[src/rtl/phy_rx_multilane_if.sv]
// Receive-side bundle of the multilane PHY: serial lane inputs in, unstriped
// words and per-lane status out.
interface phy_rx_multilane_if #(
    parameter int LANES  = 2,
    parameter int WORD_W = 32
);
    logic [LANES-1:0]  data_serial;
    logic [LANES-1:0]  active;
    logic              link_up;
    logic [WORD_W-1:0] data_output;
    logic              valid_out;
    logic [LANES-1:0]  err_abort;
    logic [LANES-1:0]  err_ovf;

    modport master (
        input  data_serial,
        output active, link_up, data_output, valid_out, err_abort, err_ovf
    );

    modport slave (
        output data_serial,
        input  active, link_up, data_output, valid_out, err_abort, err_ovf
    );
endinterface

[src/rtl/phy_rx_multilane.sv]
// N-lane serial receive path on one bit clock: per-lane COM alignment and word
// packing, per-lane deskew FIFOs, and a strict round-robin unstriper.
module phy_rx_multilane #(
    parameter int         LANES      = 2,
    parameter int         WORD_W     = 32,
    parameter logic [7:0] COM        = 8'hBC,
    parameter logic [7:0] IDL        = 8'h7C,
    parameter int         ALIGN_CNT  = 4,
    parameter int         FIFO_DEPTH = 4
) (
    input  logic               clk_32f,
    input  logic               reset,
    phy_rx_multilane_if.master rx
);
    localparam int NB   = WORD_W / 8;
    localparam int CNTW = (NB > 1) ? $clog2(NB) : 1;
    localparam int AW   = $clog2(FIFO_DEPTH);
    localparam int PW   = AW + 1;
    localparam int CCW  = $clog2(ALIGN_CNT + 1);
    localparam int RRW  = (LANES > 1) ? $clog2(LANES) : 1;

    typedef enum logic [1:0] {HUNT, LOCK, ACTIVE} lane_st_t;

    logic [LANES-1:0]  w_active;
    logic [LANES-1:0]  w_abort;
    logic [LANES-1:0]  w_ovf;
    logic [LANES-1:0]  w_empty;
    logic [LANES-1:0]  w_pop;
    logic [WORD_W-1:0] w_head [LANES];
    logic              w_link_up;

    logic [RRW-1:0]    r_rr;
    logic [WORD_W-1:0] r_data;
    logic              r_valid;

    genvar gi;
    generate
        for (gi = 0; gi < LANES; gi++) begin : g_lane
            lane_st_t          r_state;
            logic [7:0]        r_sh;
            logic [2:0]        r_bc;
            logic [CCW-1:0]    r_com_cnt;
            logic [CNTW-1:0]   r_cnt;
            logic [WORD_W-1:0] r_asm;
            logic              r_active;
            logic              r_abort;
            logic              r_ovf;
            logic [PW-1:0]     r_wptr;
            logic [PW-1:0]     r_rptr;
            logic [WORD_W-1:0] r_mem [FIFO_DEPTH];

            logic              w_bnd;
            logic              w_data_byte;
            logic              w_last;
            logic              w_push;
            logic              w_full;
            logic              w_wr;
            logic [WORD_W+7:0] w_cat;
            logic [WORD_W-1:0] w_word;

            // r_sh holds a complete byte on the edge where bc wraps 7->0
            assign w_bnd       = (r_bc == 3'd7);
            assign w_data_byte = (r_state == ACTIVE) && w_bnd && (r_sh != COM) && (r_sh != IDL);
            assign w_last      = (r_cnt == CNTW'(NB - 1));
            assign w_push      = w_data_byte && w_last;
            assign w_cat       = {r_asm, r_sh};
            assign w_word      = w_cat[WORD_W-1:0];
            assign w_full      = (r_wptr[AW] != r_rptr[AW]) && (r_wptr[AW-1:0] == r_rptr[AW-1:0]);
            // A pop in the same cycle frees the slot, so a full FIFO still accepts
            assign w_wr        = w_push && (!w_full || w_pop[gi]);

            always_ff @(posedge clk_32f or negedge reset) begin
                if (!reset) begin
                    r_state   <= HUNT;
                    r_sh      <= '0;
                    r_bc      <= '0;
                    r_com_cnt <= '0;
                    r_cnt     <= '0;
                    r_active  <= 1'b0;
                    r_abort   <= 1'b0;
                end else begin
                    r_sh <= {r_sh[6:0], rx.data_serial[gi]};
                    r_bc <= r_bc + 3'd1;
                    unique case (r_state)
                        HUNT: begin
                            if (r_sh == COM) begin
                                r_bc      <= '0;
                                r_com_cnt <= CCW'(1);
                                if (ALIGN_CNT <= 1) begin
                                    r_state  <= ACTIVE;
                                    r_active <= 1'b1;
                                end else begin
                                    r_state <= LOCK;
                                end
                            end
                        end
                        LOCK: begin
                            if (w_bnd) begin
                                if (r_sh == COM) begin
                                    r_com_cnt <= r_com_cnt + 1'b1;
                                    if (r_com_cnt == CCW'(ALIGN_CNT - 1)) begin
                                        r_state  <= ACTIVE;
                                        r_active <= 1'b1;
                                    end
                                end else begin
                                    r_state   <= HUNT;
                                    r_com_cnt <= '0;
                                end
                            end
                        end
                        ACTIVE: begin
                            if (w_bnd) begin
                                if (r_sh == COM) begin
                                    if (r_cnt != '0) r_abort <= 1'b1;
                                    r_cnt <= '0;
                                end else if (r_sh != IDL) begin
                                    r_cnt <= w_last ? '0 : r_cnt + 1'b1;
                                end
                            end
                        end
                        default: r_state <= HUNT;
                    endcase
                end
            end

            // Bytes shift in at the LSB end, so the first byte of a word ends in the MSBs
            always_ff @(posedge clk_32f) begin
                if (w_data_byte) r_asm <= w_word;
            end

            always_ff @(posedge clk_32f or negedge reset) begin
                if (!reset) begin
                    r_wptr <= '0;
                    r_rptr <= '0;
                    r_ovf  <= 1'b0;
                end else begin
                    if (w_wr) begin
                        r_wptr <= r_wptr + 1'b1;
                    end else if (w_push) begin
                        r_ovf <= 1'b1;
                    end
                    if (w_pop[gi]) r_rptr <= r_rptr + 1'b1;
                end
            end

            always_ff @(posedge clk_32f) begin
                if (w_wr) r_mem[r_wptr[AW-1:0]] <= w_word;
            end

            assign w_empty[gi]  = (r_wptr == r_rptr);
            assign w_head[gi]   = r_mem[r_rptr[AW-1:0]];
            assign w_active[gi] = r_active;
            assign w_abort[gi]  = r_abort;
            assign w_ovf[gi]    = r_ovf;
        end
    endgenerate

    assign w_link_up = &w_active;

    // Strict turn order: the lane under rr must supply a word before any other lane pops
    always_comb begin
        w_pop = '0;
        if (w_link_up && !w_empty[r_rr]) w_pop[r_rr] = 1'b1;
    end

    always_ff @(posedge clk_32f or negedge reset) begin
        if (!reset) begin
            r_rr    <= '0;
            r_valid <= 1'b0;
            r_data  <= '0;
        end else begin
            r_valid <= 1'b0;
            if (|w_pop) begin
                r_valid <= 1'b1;
                r_data  <= w_head[r_rr];
                r_rr    <= (r_rr == RRW'(LANES - 1)) ? '0 : r_rr + 1'b1;
            end
        end
    end

    assign rx.active      = w_active;
    assign rx.link_up     = w_link_up;
    assign rx.data_output = r_data;
    assign rx.valid_out   = r_valid;
    assign rx.err_abort   = w_abort;
    assign rx.err_ovf     = w_ovf;
endmodule

[src/flat_wrapper.sv]
// flat-port wrapper written by rule: the top's interface ports become plain ports
module phy_rx_multilane_flat 
#(
    parameter int         LANES      = 2,
    parameter int         WORD_W     = 32,
    parameter logic [7:0] COM        = 8'hBC,
    parameter logic [7:0] IDL        = 8'h7C,
    parameter int         ALIGN_CNT  = 4,
    parameter int         FIFO_DEPTH = 4
)
  (clk_32f, reset, rx_data_serial, rx_active, rx_link_up, rx_data_output, rx_valid_out, rx_err_abort, rx_err_ovf);
  phy_rx_multilane_if #(.LANES(LANES), .WORD_W(WORD_W)) rx_i ();
  input  logic clk_32f;
  input  logic reset;
  input wire logic [$bits(rx_i.data_serial)-1:0] rx_data_serial;
  output wire logic [$bits(rx_i.active)-1:0] rx_active;
  output wire logic [$bits(rx_i.link_up)-1:0] rx_link_up;
  output wire logic [$bits(rx_i.data_output)-1:0] rx_data_output;
  output wire logic [$bits(rx_i.valid_out)-1:0] rx_valid_out;
  output wire logic [$bits(rx_i.err_abort)-1:0] rx_err_abort;
  output wire logic [$bits(rx_i.err_ovf)-1:0] rx_err_ovf;
  assign rx_i.data_serial = rx_data_serial;
  assign rx_active = rx_i.active;
  assign rx_link_up = rx_i.link_up;
  assign rx_data_output = rx_i.data_output;
  assign rx_valid_out = rx_i.valid_out;
  assign rx_err_abort = rx_i.err_abort;
  assign rx_err_ovf = rx_i.err_ovf;
  phy_rx_multilane #(.LANES(LANES), .WORD_W(WORD_W), .COM(COM), .IDL(IDL), .ALIGN_CNT(ALIGN_CNT), .FIFO_DEPTH(FIFO_DEPTH)) u_core (.clk_32f(clk_32f), .reset(reset), .rx(rx_i));
endmodule
[config.mk]
export PLATFORM = asap7
export DESIGN_NAME = phy_rx_multilane_flat
export DESIGN_NICKNAME = d
export VERILOG_FILES = /design/src/rtl/phy_rx_multilane_if.sv /design/src/rtl/phy_rx_multilane.sv /design/src/flat_wrapper.sv
export SDC_FILE = /design/constraint.sdc
export NUM_CORES = 1
export LEC_CHECK = 0
export ABC_AREA = 1
export BUFFER_PORTS_ARGS = -buffer_cell BUFx2_ASAP7_75t_R
export CORE_UTILIZATION = 43
export CORNER = BC
export CTS_CLUSTER_SIZE = 25
export DETAILED_ROUTE_END_ITERATION = 10
export GPL_TIMING_DRIVEN = 0
export PLACE_DENSITY = 0.73
export SLEW_MARGIN = 5
export SYNTH_ARGS = -nofsm -noshare
export SYNTH_HDL_FRONTEND = slang
export SYNTH_SLANG_ARGS = --single-unit
[constraint.sdc]
# times in ps, capacitances in fF
create_clock -name clk_32f -period 480 [get_ports clk_32f]
set_clock_uncertainty 20 [all_clocks]
set_input_delay 48 -clock clk_32f [delete_from_list [all_inputs] [get_ports clk_32f]]
set_output_delay 48 -clock clk_32f [all_outputs]
set_load 10 [all_outputs]
==> results of run 1 <==
## state kept, by name, summed over array words and instances, names as in the netlist, 2 cells and up
| register | count |
|---|---|
| u_core.g_lane.r_abort | 2 |
| u_core.rx.data_output | 32 |
| u_core.g_lane.r_ovf | 2 |
| u_core.g_lane.r_active | 2 |
| u_core.g_lane.r_rptr | 6 |
| u_core.g_lane.r_asm | 48 |
| u_core.g_lane.r_bc | 6 |
| u_core.g_lane.r_com_cnt | 6 |
| u_core.g_lane.r_sh | 16 |
| u_core.g_lane.r_mem | 256 |
| u_core.g_lane.r_wptr | 6 |
| u_core.g_lane.r_cnt | 4 |
| u_core.g_lane.r_state | 4 |
## logic make-up (layout without fill, tap and decap cells)
logic type,after synthesis,in the layout,share of synthesized area
compound gates,627,627,0.217
xor+xnor,17,17,0.00892
buf+inv,579,678,0.104
flops,392,392,0.395
other cells,1,88,0.000142
simple gates,746,746,0.275
## placed cells by master (no fill, tap or decap), types with 3 or more instances in the layout
| master | instances |
|---|---|
| AND2x2 | 15 |
| AND3x1 | 7 |
| AO21x1 | 281 |
| AOI21x1 | 3 |
| AOI22x1 | 64 |
| BUFx12 | 3 |
| BUFx16f | 22 |
| BUFx2 | 183 |
| BUFx3 | 29 |
| BUFx4f | 17 |
| BUFx6f | 7 |
| BUFx8 | 3 |
| DFFASRHQNx1 | 88 |
| DFFHQNx1 | 304 |
| INVx1 | 401 |
| INVx2 | 4 |
| INVx3 | 5 |
| NAND2x1 | 328 |
| NAND3x1 | 266 |
| NOR2x1 | 121 |
| NOR2x2 | 3 |
| OA21x2 | 3 |
| OAI21x1 | 272 |
| TIEHIx1 | 88 |
| XNOR2x2 | 8 |
| XOR2x2 | 7 |
## cells in the mapped netlist
| library cell | instances |
|---|---|
| INVx1 | 401 |
| OAI21x1 | 272 |
| INVx3 | 1 |
| AND2x2 | 15 |
| NAND2x1 | 328 |
| XNOR2x2 | 8 |
| NOR3x1 | 2 |
| OR4x1 | 1 |
| AOI21x1 | 3 |
| AND3x1 | 7 |
| AO32x1 | 1 |
| NAND3x1 | 266 |
| BUFx4f | 16 |
| AOI211x1 | 2 |
| AO21x1 | 281 |
| OA21x2 | 3 |
| BUFx2 | 122 |
| OR3x1 | 1 |
| TIEHIx1 | 1 |
| XNOR2x1 | 2 |
| NOR2x2 | 3 |
| DFFHQNx1 | 304 |
| NOR2x1 | 121 |
| INVx2 | 3 |
| OAI22x1 | 1 |
| OR2x2 | 1 |
| AOI22x1 | 64 |
| NAND2x2 | 1 |
| XOR2x2 | 7 |
| DFFASRHQNx1 | 88 |
| BUFx3 | 29 |
| BUFx6f | 7 |
## through the flow
stage               utilization  cells
floorplan                     -   2449
global placement          0.457   2738
detailed placement        0.458   2740
CTS                       0.472   2793
global route              0.472   2794
finish                    0.472   2794
## layer usage
layer | GRT usage | vias up
M7 | 0 | -
M2 | 0.214 | 11100
M6 | 0 | 0
M4 | 0.0125 | 101
M5 | 0.0119 | 2
M1 | - | 7742
M3 | 0.207 | 925
## layout make-up
type                            instances  area, sq um  share of cell area
Buffer                                174         14.3              0.0429
Clock buffer                           32         8.49              0.0254
Multi-Input combinational cell       1390          155               0.463
Inverter                              405         17.8              0.0533
Clock inverter                          8        0.685             0.00205
Timing Repair Buffer                   59         4.80              0.0144
Sequential cell                       392          122               0.365
Tie cell                               88         3.85              0.0115
Tap cell                              246         7.17              0.0215
## final timing paths
path | start | endpoint | cells after the start
min | reset | u_core.rx.data_output[8]$_DFFE_PN0P_ | 5
max in group asynchronous | reset | u_core.g_lane[1].r_wptr[1]$_DFFE_PN0P_ | 6
max reg2reg | u_core.g_lane[0].r_active$_DFFE_PN0P_ | u_core.g_lane[1].r_mem[1][3]$_DFFE_PP_ | 7
max | u_core.g_lane[0].r_active$_DFFE_PN0P_ | u_core.g_lane[1].r_mem[1][3]$_DFFE_PP_ | 7
min in group clk_32f | rx_data_serial[0] | u_core.g_lane[0].r_sh[0]$_DFF_PN0_ | 6
min reg2reg | u_core.g_lane[0].r_abort$_DFFE_PN0P_ | u_core.g_lane[0].r_abort$_DFFE_PN0P_ | 1
## repair_timing
item / CTS / global route
setup buffers: 0 / 0
hold buffers: 13 / 1
endpoints found under the hold margin: 23 / 1
gates resized for setup: 0 / 0
## power by group
part           switching [mW]  total, mW  internal (mW)
combinational          0.0559     0.0824         0.0264
clock                   0.455      0.960          0.505
sequential             0.0136       1.16           1.15
total                   0.524       2.20           1.68
## tightest hold or removal path, cell delays in order
cell and delay [ps]:
BUFx2 10, BUFx2 11, BUFx2 11, BUFx2 15
BUFx16f 16
==> results.tsv, run 1 <==
stage	metric	value	unit
die	die height	28.8	microns
sta	RSZ-0062 raised after global routing	false	
sta	min Tclk post-route	273	ps
route	Avg WL per Cell	2.31	microns
power	Max VDD drop	4110	uV
synth	synthesized area	309	sq um
sta	final hold violation count	0	
global_route	gr ovfl total	0	
route	vias per std cell	7.11	
sta	Worst-Margin Slew	87.6	ps
power	Pwr Total	2.20	mW
synth	synth warn	1	
synth	post-synth top area share	0.287	
sta	Final Cycle Share	0.570	
die	Die Area	829	sq um
clock_tree	clock tree buffer depth	3	
die	die span in x	28.8	microns
layout	post-route cell area	334	sq um
critical_path	Crit. End Element	flip-flop	
synth	syn_area_per_cell	0.131	sq um
critical_path	critical path data arrival time	313	ps
global_route	global-route wire length before repair	9930	microns
global_route	vias in the first global route	18700	
hold_path	Worst Hold Class	input port to asynchronous set/reset pin	
critical_path	Largest stage delay, worst path	53	ps
synth	Netlist cell types	32	
synth	#FFs+latches synth	392	
sta	Slew Limit Fails	0	
layout	Layout Nets	2536	
critical_path	critical path class	flip-flop to flip-flop	
global_route	largest net degree at the start of global routing	37	
sta	setup TNS	0	ps
route	total number of vias	19900	
synth	sequential share of the synthesized area	0.395	
run_status	outcome	finished clean	
critical_path	R2R setup slack	207	ps
clock_tree	H-tree levels	1	
placed_design	Post-DP Area	324	sq um
sta	endpoints failing setup	0	
clock_tree	Clk pin slew, worst setup/hold paths	18	ps
critical_path	startpoint class of the critical path	flip-flop	
critical_path	CP Cell Sequence	NOR2x1 > AOI211x1 > NOR2x1 > BUFx6f > BUFx4f > NAND3x1 > NAND2x1	
critical_path	most used cell along the critical path	NOR2x1	
clock_tree	CTS buffer count	22	
critical_path	CP max-delay cell	DFFASRHQNx1	
clock_tree	worst skew pair latency	75	ps
global_route	GRT Util Overall	0.0927	
route	drt total wl	6450	microns
placed_design	DP Wirelength	5000	microns
route	routed length on M2	2350	microns
layout	share of cells above drive strength 1	0.124	
power	leakage power	211	nW
power	power per standard cell area	6600	nW/um^2
die	starting density of the core	0.437	
layout	synth-to-layout area growth	8.08	%
sta	Max Freq	3.66	GHz
clock_tree	Clock Root Buffer	BUFx8	
synth	Synth Instances	2362	
route	top sig layer	M6	
flow_run	Max-Cap Viols	0	
critical_path	Max FO, Critical Path	10	
route	M3 WL	3430	microns
sta	final worst slack	207	ps
die	core box area	707	sq um
sta	worst hold slack	2.61	ps
route	Final ANT Viol Nets	0	
die	cell row count	98	
route	DRT iter0 DRCs	351	
route	DR WL M4	540	microns
placed_design	IO buf count	43	
layout	Fill cells	3479	
route	1st-pass router iterations	4	
clock_tree	CTS tree	done	
synth	largest cells by area after synthesis	DFFHQNx1 (29%), NAND3x1 (14%), DFFASRHQNx1 (11%)	
die	IO Count	44	
critical_path	Buf/Inv on CP	2	
critical_path	delay-heaviest family, CP	simple AND/OR/NAND/NOR gates	
critical_path	Worst EP required	519	ps
synth	area leader, netlist	DFFHQNx1	
route	DR DRC count	0	
sta	slew margin rel.	0.726	
clock_tree	Clock Sinks	392	
placed_design	Final Wtd Congestion	0.582	
placed_design	Setup WS pre-CTS	204	ps
layout	Antenna Cells	0	
Note: power is estimated with default switching activity, not from simulation.
==> inputs of run 2 (changes only) <==
ABC_AREA = 0   (was 1)
clock period = 285 ps   (was 480 ps; I/O delays follow)
==> run 2 against run 1 <==
Against the previous run: combinational power increased by 75%; non-clock buffer count rose by 36; die area shrank 14%; critical endpoint is now u_core.g_lane[1].r_wptr[2]$_DFFE_PN0P_; critical path type unchanged; highest routed layer is now M5.
==> results.tsv, run 2 <==
stage	metric	value	unit
run_status	outcome	finished clean	
clock_tree	H-tree levels	1	
die	Die Area	711	sq um
layout	Fill cells	2861	
layout	synth-to-layout area growth	8.89	%
global_route	gr ovfl total	0	
clock_tree	worst skew pair latency	70	ps
die	die span in x	26.7	microns
synth	sequential share of the synthesized area	0.466	
critical_path	delay-heaviest family, CP	simple AND/OR/NAND/NOR gates	
power	Max VDD drop	7730	uV
clock_tree	Clk pin slew, worst setup/hold paths	23	ps
global_route	global-route wire length before repair	8820	microns
synth	largest cells by area after synthesis	DFFHQNx1 (34%), DFFASRHQNx1 (13%), AOI21x1 (11%)	
power	Switching Fraction	0.233	
die	die height	26.7	microns
synth	Synth Instances	1858	
power	leakage power	200	nW
layout	commonest non-fill, non-tap cell in the layout	DFFHQNx1	
hold_path	Worst Hold Class	input port to asynchronous set/reset pin	
layout	Final Util	0.471	
die	IO Count	44	
layout	Layout Nets	2044	
placed_design	Setup WS pre-CTS	-8.45	ps
sta	final hold violation count	0	
synth	synth warn	1	
clock_tree	Clock Root Buffer	BUFx8	
route	DRT iter0 DRCs	276	
global_route	largest net degree at the start of global routing	37	
die	core box area	605	sq um
synth	synthesized area	262	sq um
placed_design	Placed Cells	2172	
critical_path	cells on worst reg2reg path	6	
global_route	Top Usage Layer GRT	M2	
synth	Post-synth ARST share	0.224	
sta	slew margin rel.	0.730	
synth	Post-synth top flop	DFFHQNx1	
sta	Max Freq	3.57	GHz
critical_path	R2R setup slack	5	ps
critical_path	Max FO, Critical Path	10	
synth	count leader, synth	DFFHQNx1	
clock_tree	Clock Sinks	392	
layout	post-route insts no fill	2236	
global_route	M2 Usage GRT	0.226	
power	Sequential Power Share	0.549	
layout	Antenna Cells	0	
synth	post-synth top area share	0.339	
global_route	vias in the first global route	15800	
route	vias per std cell	7.82	
sta	min Tclk post-route	280	ps
placed_design	Final Wtd Congestion	0.595	
synth	most common library cells after synthesis	DFFHQNx1 (304), AOI21x1 (254), OA21x2 (179), BUFx2 (166), INVx1 (142)	
placed_design	DP Wirelength	4300	microns
critical_path	startpoint class of the critical path	flip-flop	
clock_tree	CTS tree	done	
critical_path	Largest stage delay, worst path	50	ps
die	starting density of the core	0.433	
critical_path	Buf/Inv on CP	2	
power	combinational share of power	0.041	
layout	commonest cells after routing, fill and taps aside	DFFHQNx1 (304), AOI21x1 (254), BUFx2 (227)	
critical_path	most used cell along the critical path	OR5x2	
layout	Largest register FFs	256	
synth	syn_area_per_cell	0.141	sq um
critical_path	critical path class	flip-flop to flip-flop	
sta	Slew Limit Fails	0	
flow_run	Max-Cap Viols	0	
sta	final worst slack	4.83	ps
critical_path	Levels on crit path	6	
sta	RSZ-0062 raised after global routing	false	
sta	endpoints failing setup	0	
route	Avg WL per Cell	2.61	microns
synth	area leader, netlist	DFFHQNx1	
power	clock share of power	0.410	
placed_design	IO buf count	43	
synth	#FFs+latches synth	392	
power	internal power	2.70	mW
power	sw power	0.821	mW
critical_path	r2r endpoint	u_core.g_lane[1].r_wptr[2]$_DFFE_PN0P_	
sta	Worst-Margin Slew	86.5	ps
global_route	M3 GRT Util	0.215	
route	DR DRC count	0	
critical_path	critical path data arrival time	315	ps
route	Final ANT Viol Nets	0	
critical_path	FF-to-FF Start	u_core.g_lane[1].r_bc[2]$_DFF_PN0_	
die	cell row count	91	
global_route	GRT Util Overall	0.0980	
critical_path	CP max-delay cell	OR5x2	
sta	Final Cycle Share	0.983	
critical_path	CP Cell Sequence	OR3x1 > BUFx6f > OR5x2 > OR5x2 > BUFx4f > XOR2x2	
route	1st-pass router iterations	4	
synth	Netlist cell types	34	
clock_tree	clock tree buffer depth	3	
layout	share of cells above drive strength 1	0.396	
power	power per standard cell area	12400	nW/um^2
clock_tree	CTS buffer count	21	
critical_path	Worst EP required	320	ps
critical_path	Crit. End Element	flip-flop	
global_route	M4 usage	0.0175	
route	total number of vias	17500	
route	drt total wl	5840	microns
run 2: changes by cell type after synthesis, sizes merged, moves of 63 or more:
cell   previous run  this run
OR2               1        68
NAND3           266         0
AOI21             3       254
OA211             0        69
NOR2            124        18
OAI21           272        70
AOI22            64         1
NAND2           329       119
AND2             15       127
AO21            281        83
INV             405       142
OA21              3       179
run 2: repair_timing:
item | 4_1_cts | 5_1_grt
pin swaps | 1 | 3
endpoints found under the hold margin | 41 | 0
endpoints found under the setup margin | 99 | 78
resized for setup | 6 | 9
setup buffers | 2 | 5
hold buffers | 20 | 0
run 2: cell type report:
| cell class | count | area [sq um] | area share |
|---|---|---|---|
| Sequential cell | 392 | 122 | 0.428 |
| Buffer | 197 | 15.2 | 0.0535 |
| Timing Repair Buffer | 72 | 5.85 | 0.0205 |
| Tie cell | 88 | 3.85 | 0.0135 |
| Clock buffer | 30 | 7.30 | 0.0256 |
| Inverter | 142 | 6.23 | 0.0218 |
| Tap cell | 182 | 5.31 | 0.0186 |
| Clock inverter | 7 | 0.525 | 0.00184 |
| Multi-Input combinational cell | 1126 | 119 | 0.416 |
run 2: stage by stage:
stage	hold WS, ps	power, mW	TNS [ps]	cell area, sq um
CTS	2.83	3.53	0	284
detailed placement	9.73	2.13	-166	275
finish	0.915	3.52	0	285
floorplan	-8.40	2.10	0	265
global route	2.02	3.58	0	285
global placement	9.62	2.12	-125	274
run 2: layer usage:
layer / up-vias / wire [microns]
M7: - / 0
M3: 992 / 3000
M4: 115 / 547
M5: 0 / 141
M6: 0 / 0
M2: 9878 / 2150
M1: 6500 / -
run 2: cell families after synthesis:
kind of cell / Yosys count / synth area share
AO/OA/AOI/OAI: 693 / 0.298
AND/OR/NAND/NOR: 410 / 0.140
flip-flops: 392 / 0.466
buffers and inverters: 339 / 0.0812
XOR/XNOR: 23 / 0.0141
other: 1 / 0.000167
run 2: power groups by stage:
stage	clock (mW)	sequential (mW)	combinational [mW]
2_1_floorplan	0	2.00	0.103
3_3_place_gp	0	2.00	0.120
3_5_place_dp	0	2.00	0.126
4_1_cts	1.45	1.94	0.140
5_1_grt	1.50	1.93	0.149
6_report	1.44	1.93	0.144
run 2: worst register-to-register path, stage delays in order, from the launching register on:
cell and delay (ps):
DFFASRHQNx1 47, OR3x1 26, BUFx6f 17, OR5x2 50, OR5x2 52, BUFx4f 26
XOR2x2 28
run 2: worst max path at each step:
stage                                                   from                                endpoint  slack [ps]
after global placement    u_core.g_lane[0].r_bc[0]$_DFF_PN0_  u_core.g_lane[0].r_mem[3][7]$_DFFE_PP_          -6
after CTS                 u_core.g_lane[1].r_bc[2]$_DFF_PN0_  u_core.g_lane[1].r_wptr[2]$_DFFE_PN0P_           1
final                     u_core.g_lane[1].r_bc[2]$_DFF_PN0_  u_core.g_lane[1].r_wptr[2]$_DFFE_PN0P_           5
after floorplan           u_core.g_lane[1].r_bc[0]$_DFF_PN0_  u_core.g_lane[1].r_wptr[2]$_DFFE_PN0P_          14
after global routing      u_core.g_lane[0].r_bc[1]$_DFF_PN0_     u_core.g_lane[0].r_asm[5]$_DFFE_PP_         0.5
after detailed placement  u_core.g_lane[0].r_bc[0]$_DFF_PN0_  u_core.g_lane[0].r_mem[3][6]$_DFFE_PP_          -8
==> inputs of run 3 (changes only) <==
BUFFER_PORTS_ARGS = not set   (was -buffer_cell BUFx2_ASAP7_75t_R)
CELL_PAD_IN_SITES_DETAIL_PLACEMENT = 1   (was not set)
CELL_PAD_IN_SITES_GLOBAL_PLACEMENT = 1   (was not set)
CORE_MARGIN = 1   (was not set)
DONT_BUFFER_PORTS = 1   (was not set)
PLACE_DENSITY = 0.82   (was 0.73)
==> run 3 against run 2 <==
Against the previous run: via count down 1.7%; critical path depth up 1; worst hold slack worse by 0.31 ps; non-clock buffer count down 42; total power up 2.9%; design area down 0.86%; largest cell class unchanged.
==> results.tsv, run 3 (same netlist as run 2, synthesis figures left out) <==
stage	metric	value	unit
run_status	outcome	finished clean	
global_route	global-route wire length before repair	9200	microns
sta	Worst-Margin Slew	205	ps
clock_tree	Clk pin slew, worst setup/hold paths	15	ps
critical_path	delay-heaviest family, CP	simple AND/OR/NAND/NOR gates	
flow_run	Max-Cap Viols	0	
power	Switching Fraction	0.234	
power	Max VDD drop	5550	uV
critical_path	Worst EP required	323	ps
die	Die Area	711	sq um
layout	commonest non-fill, non-tap cell in the layout	DFFHQNx1	
die	die span in x	26.7	microns
placed_design	Final Wtd Congestion	0.571	
layout	post-route cell area	282	sq um
sta	min Tclk post-route	283	ps
hold_path	Worst Hold Class	input port to asynchronous set/reset pin	
sta	setup TNS	0	ps
sta	Slew Limit Fails	0	
clock_tree	CTS tree	done	
power	power per standard cell area	12800	nW/um^2
layout	commonest cells after routing, fill and taps aside	DFFHQNx1 (304), AOI21x1 (254), BUFx2 (180)	
critical_path	critical path class	flip-flop to flip-flop	
die	IO Count	44	
critical_path	Buf/Inv on CP	2	
placed_design	Post-DP Area	271	sq um
route	1st-pass router iterations	4	
sta	endpoints failing setup	0	
critical_path	CP max-delay cell	OR5x2	
layout	Antenna Cells	0	
global_route	gr ovfl total	0	
die	cell row count	91	
global_route	GRT Util Overall	0.103	
route	drt total wl	6100	microns
route	vias per std cell	7.83	
power	combinational share of power	0.039	
critical_path	critical path data arrival time	321	ps
global_route	largest net degree at the start of global routing	83	
placed_design	DP Wirelength	4500	microns
route	total number of vias	17200	
layout	synth-to-layout area growth	7.95	%
layout	share of cells above drive strength 1	0.385	
power	internal power	2.78	mW
die	starting density of the core	0.433	
sta	final hold violation count	0	
die	die height	26.7	microns
clock_tree	H-tree levels	1	
clock_tree	clock tree buffer depth	3	
critical_path	startpoint class of the critical path	flip-flop	
die	core box area	605	sq um
global_route	vias in the first global route	16200	
critical_path	Max FO, Critical Path	10	
critical_path	Largest stage delay, worst path	50	ps
power	leakage power	198	nW
clock_tree	Clock Sinks	392	
clock_tree	Clock Root Buffer	BUFx8	
clock_tree	CTS buffer count	21	
route	DRT iter0 DRCs	336	
power	clock share of power	0.427	
layout	Largest register FFs	256	
route	Final ANT Viol Nets	0	
critical_path	Crit. End Element	flip-flop	
layout	Fill cells	3689	
route	Avg WL per Cell	2.78	microns
sta	Max Freq	3.54	GHz
critical_path	CP Cell Sequence	OR3x1 > BUFx6f > OR5x2 > OR5x1 > BUFx3 > AND2x2 > AOI21x1	
clock_tree	worst skew pair latency	76	ps
power	Sequential Power Share	0.533	
sta	slew margin rel.	0.359	
layout	Layout Nets	2002	
power	sw power	0.847	mW
sta	Final Cycle Share	0.992	
route	DR DRC count	0	
placed_design	IO buf count	0	
## run 3: final timing paths
kind / cells past startpoint / from / to / slack (ps)
min in group clk_32f: 7 / rx_data_serial[1] / u_core.g_lane[1].r_sh[0]$_DFF_PN0_ / 6
worst max-delay path: 7 / u_core.g_lane[1].r_bc[1]$_DFF_PN0_ / u_core.g_lane[1].r_mem[1][30]$_DFFE_PP_ / 2
worst min-delay path: 6 / reset / u_core.g_lane[0].r_sh[7]$_DFF_PN0_ / 0.6
max in group asynchronous: 6 / reset / u_core.rx.data_output[21]$_DFFE_PN0P_ / 179
worst min register to register: 1 / u_core.g_lane[1].r_abort$_DFFE_PN0P_ / u_core.g_lane[1].r_abort$_DFFE_PN0P_ / 18
worst max register to register: 7 / u_core.g_lane[1].r_bc[1]$_DFF_PN0_ / u_core.g_lane[1].r_mem[1][30]$_DFFE_PP_ / 2
## run 3: layout make-up
| type | instances | area (sq um) | share of cell area |
|---|---|---|---|
| buffer | 197 | 15.3 | 0.0540 |
| clock buffer | 32 | 7.99 | 0.0283 |
| sequential | 392 | 122 | 0.432 |
| timing repair buffer | 30 | 2.51 | 0.00888 |
| inverter | 142 | 6.23 | 0.0220 |
| tie | 88 | 3.85 | 0.0136 |
| tap | 182 | 5.31 | 0.0188 |
| multi-input combinational | 1126 | 119 | 0.420 |
| clock inverter | 6 | 0.627 | 0.00222 |
## run 3: repair_timing
| action | 4_1_cts | 5_1_grt |
|---|---|---|
| hold endpoints to repair | 90 | 0 |
| endpoints found under the setup margin | 148 | 125 |
| setup buffers | 1 | 7 |
| pin swaps | 1 | 2 |
| hold buffers | 22 | 0 |
## run 3: worst min-delay path, cell delays in order
cell and delay [ps]:
BUFx2 10, BUFx2 11, BUFx2 12, BUFx8 15
BUFx2 12, BUFx8 21
## run 3: per-layer routing
metal / part of all wire / track usage / wire, microns / vias up
M1: - / - / - / 6417
M2: 0.38 / 0.236 / 2300 / 9973
M3: 0.53 / 0.230 / 3250 / 708
M4: 0.073 / 0.0191 / 445 / 95
M5: 0.016 / 0.0109 / 100 / 0
M6: 0 / 0 / 0 / 0
M7: 0 / 0 / 0 / -
## run 3: power groups by stage
stage	registers (mW)	logic [mW]	clock network, mW
after floorplan	2.00	0.103	0
after global placement	2.00	0.110	0
after detailed placement	2.00	0.111	0
after CTS	1.94	0.131	1.55
after global routing	1.93	0.150	1.61
final	1.93	0.142	1.55
## run 3: metrics by stage
stage	util	instances	power [mW]	hold slack, ps	setup slack (ps)
final	0.467	2195	3.62	0.609	2.21
after detailed placement	0.448	2127	2.11	-1.40	-8.24
after CTS	0.466	2188	3.62	2.47	0.743
after global placement	0.448	2127	2.11	-1.43	-6.76
after global routing	0.467	2195	3.69	5.51	-0.917
after floorplan	-	1945	2.10	-8.40	14.0
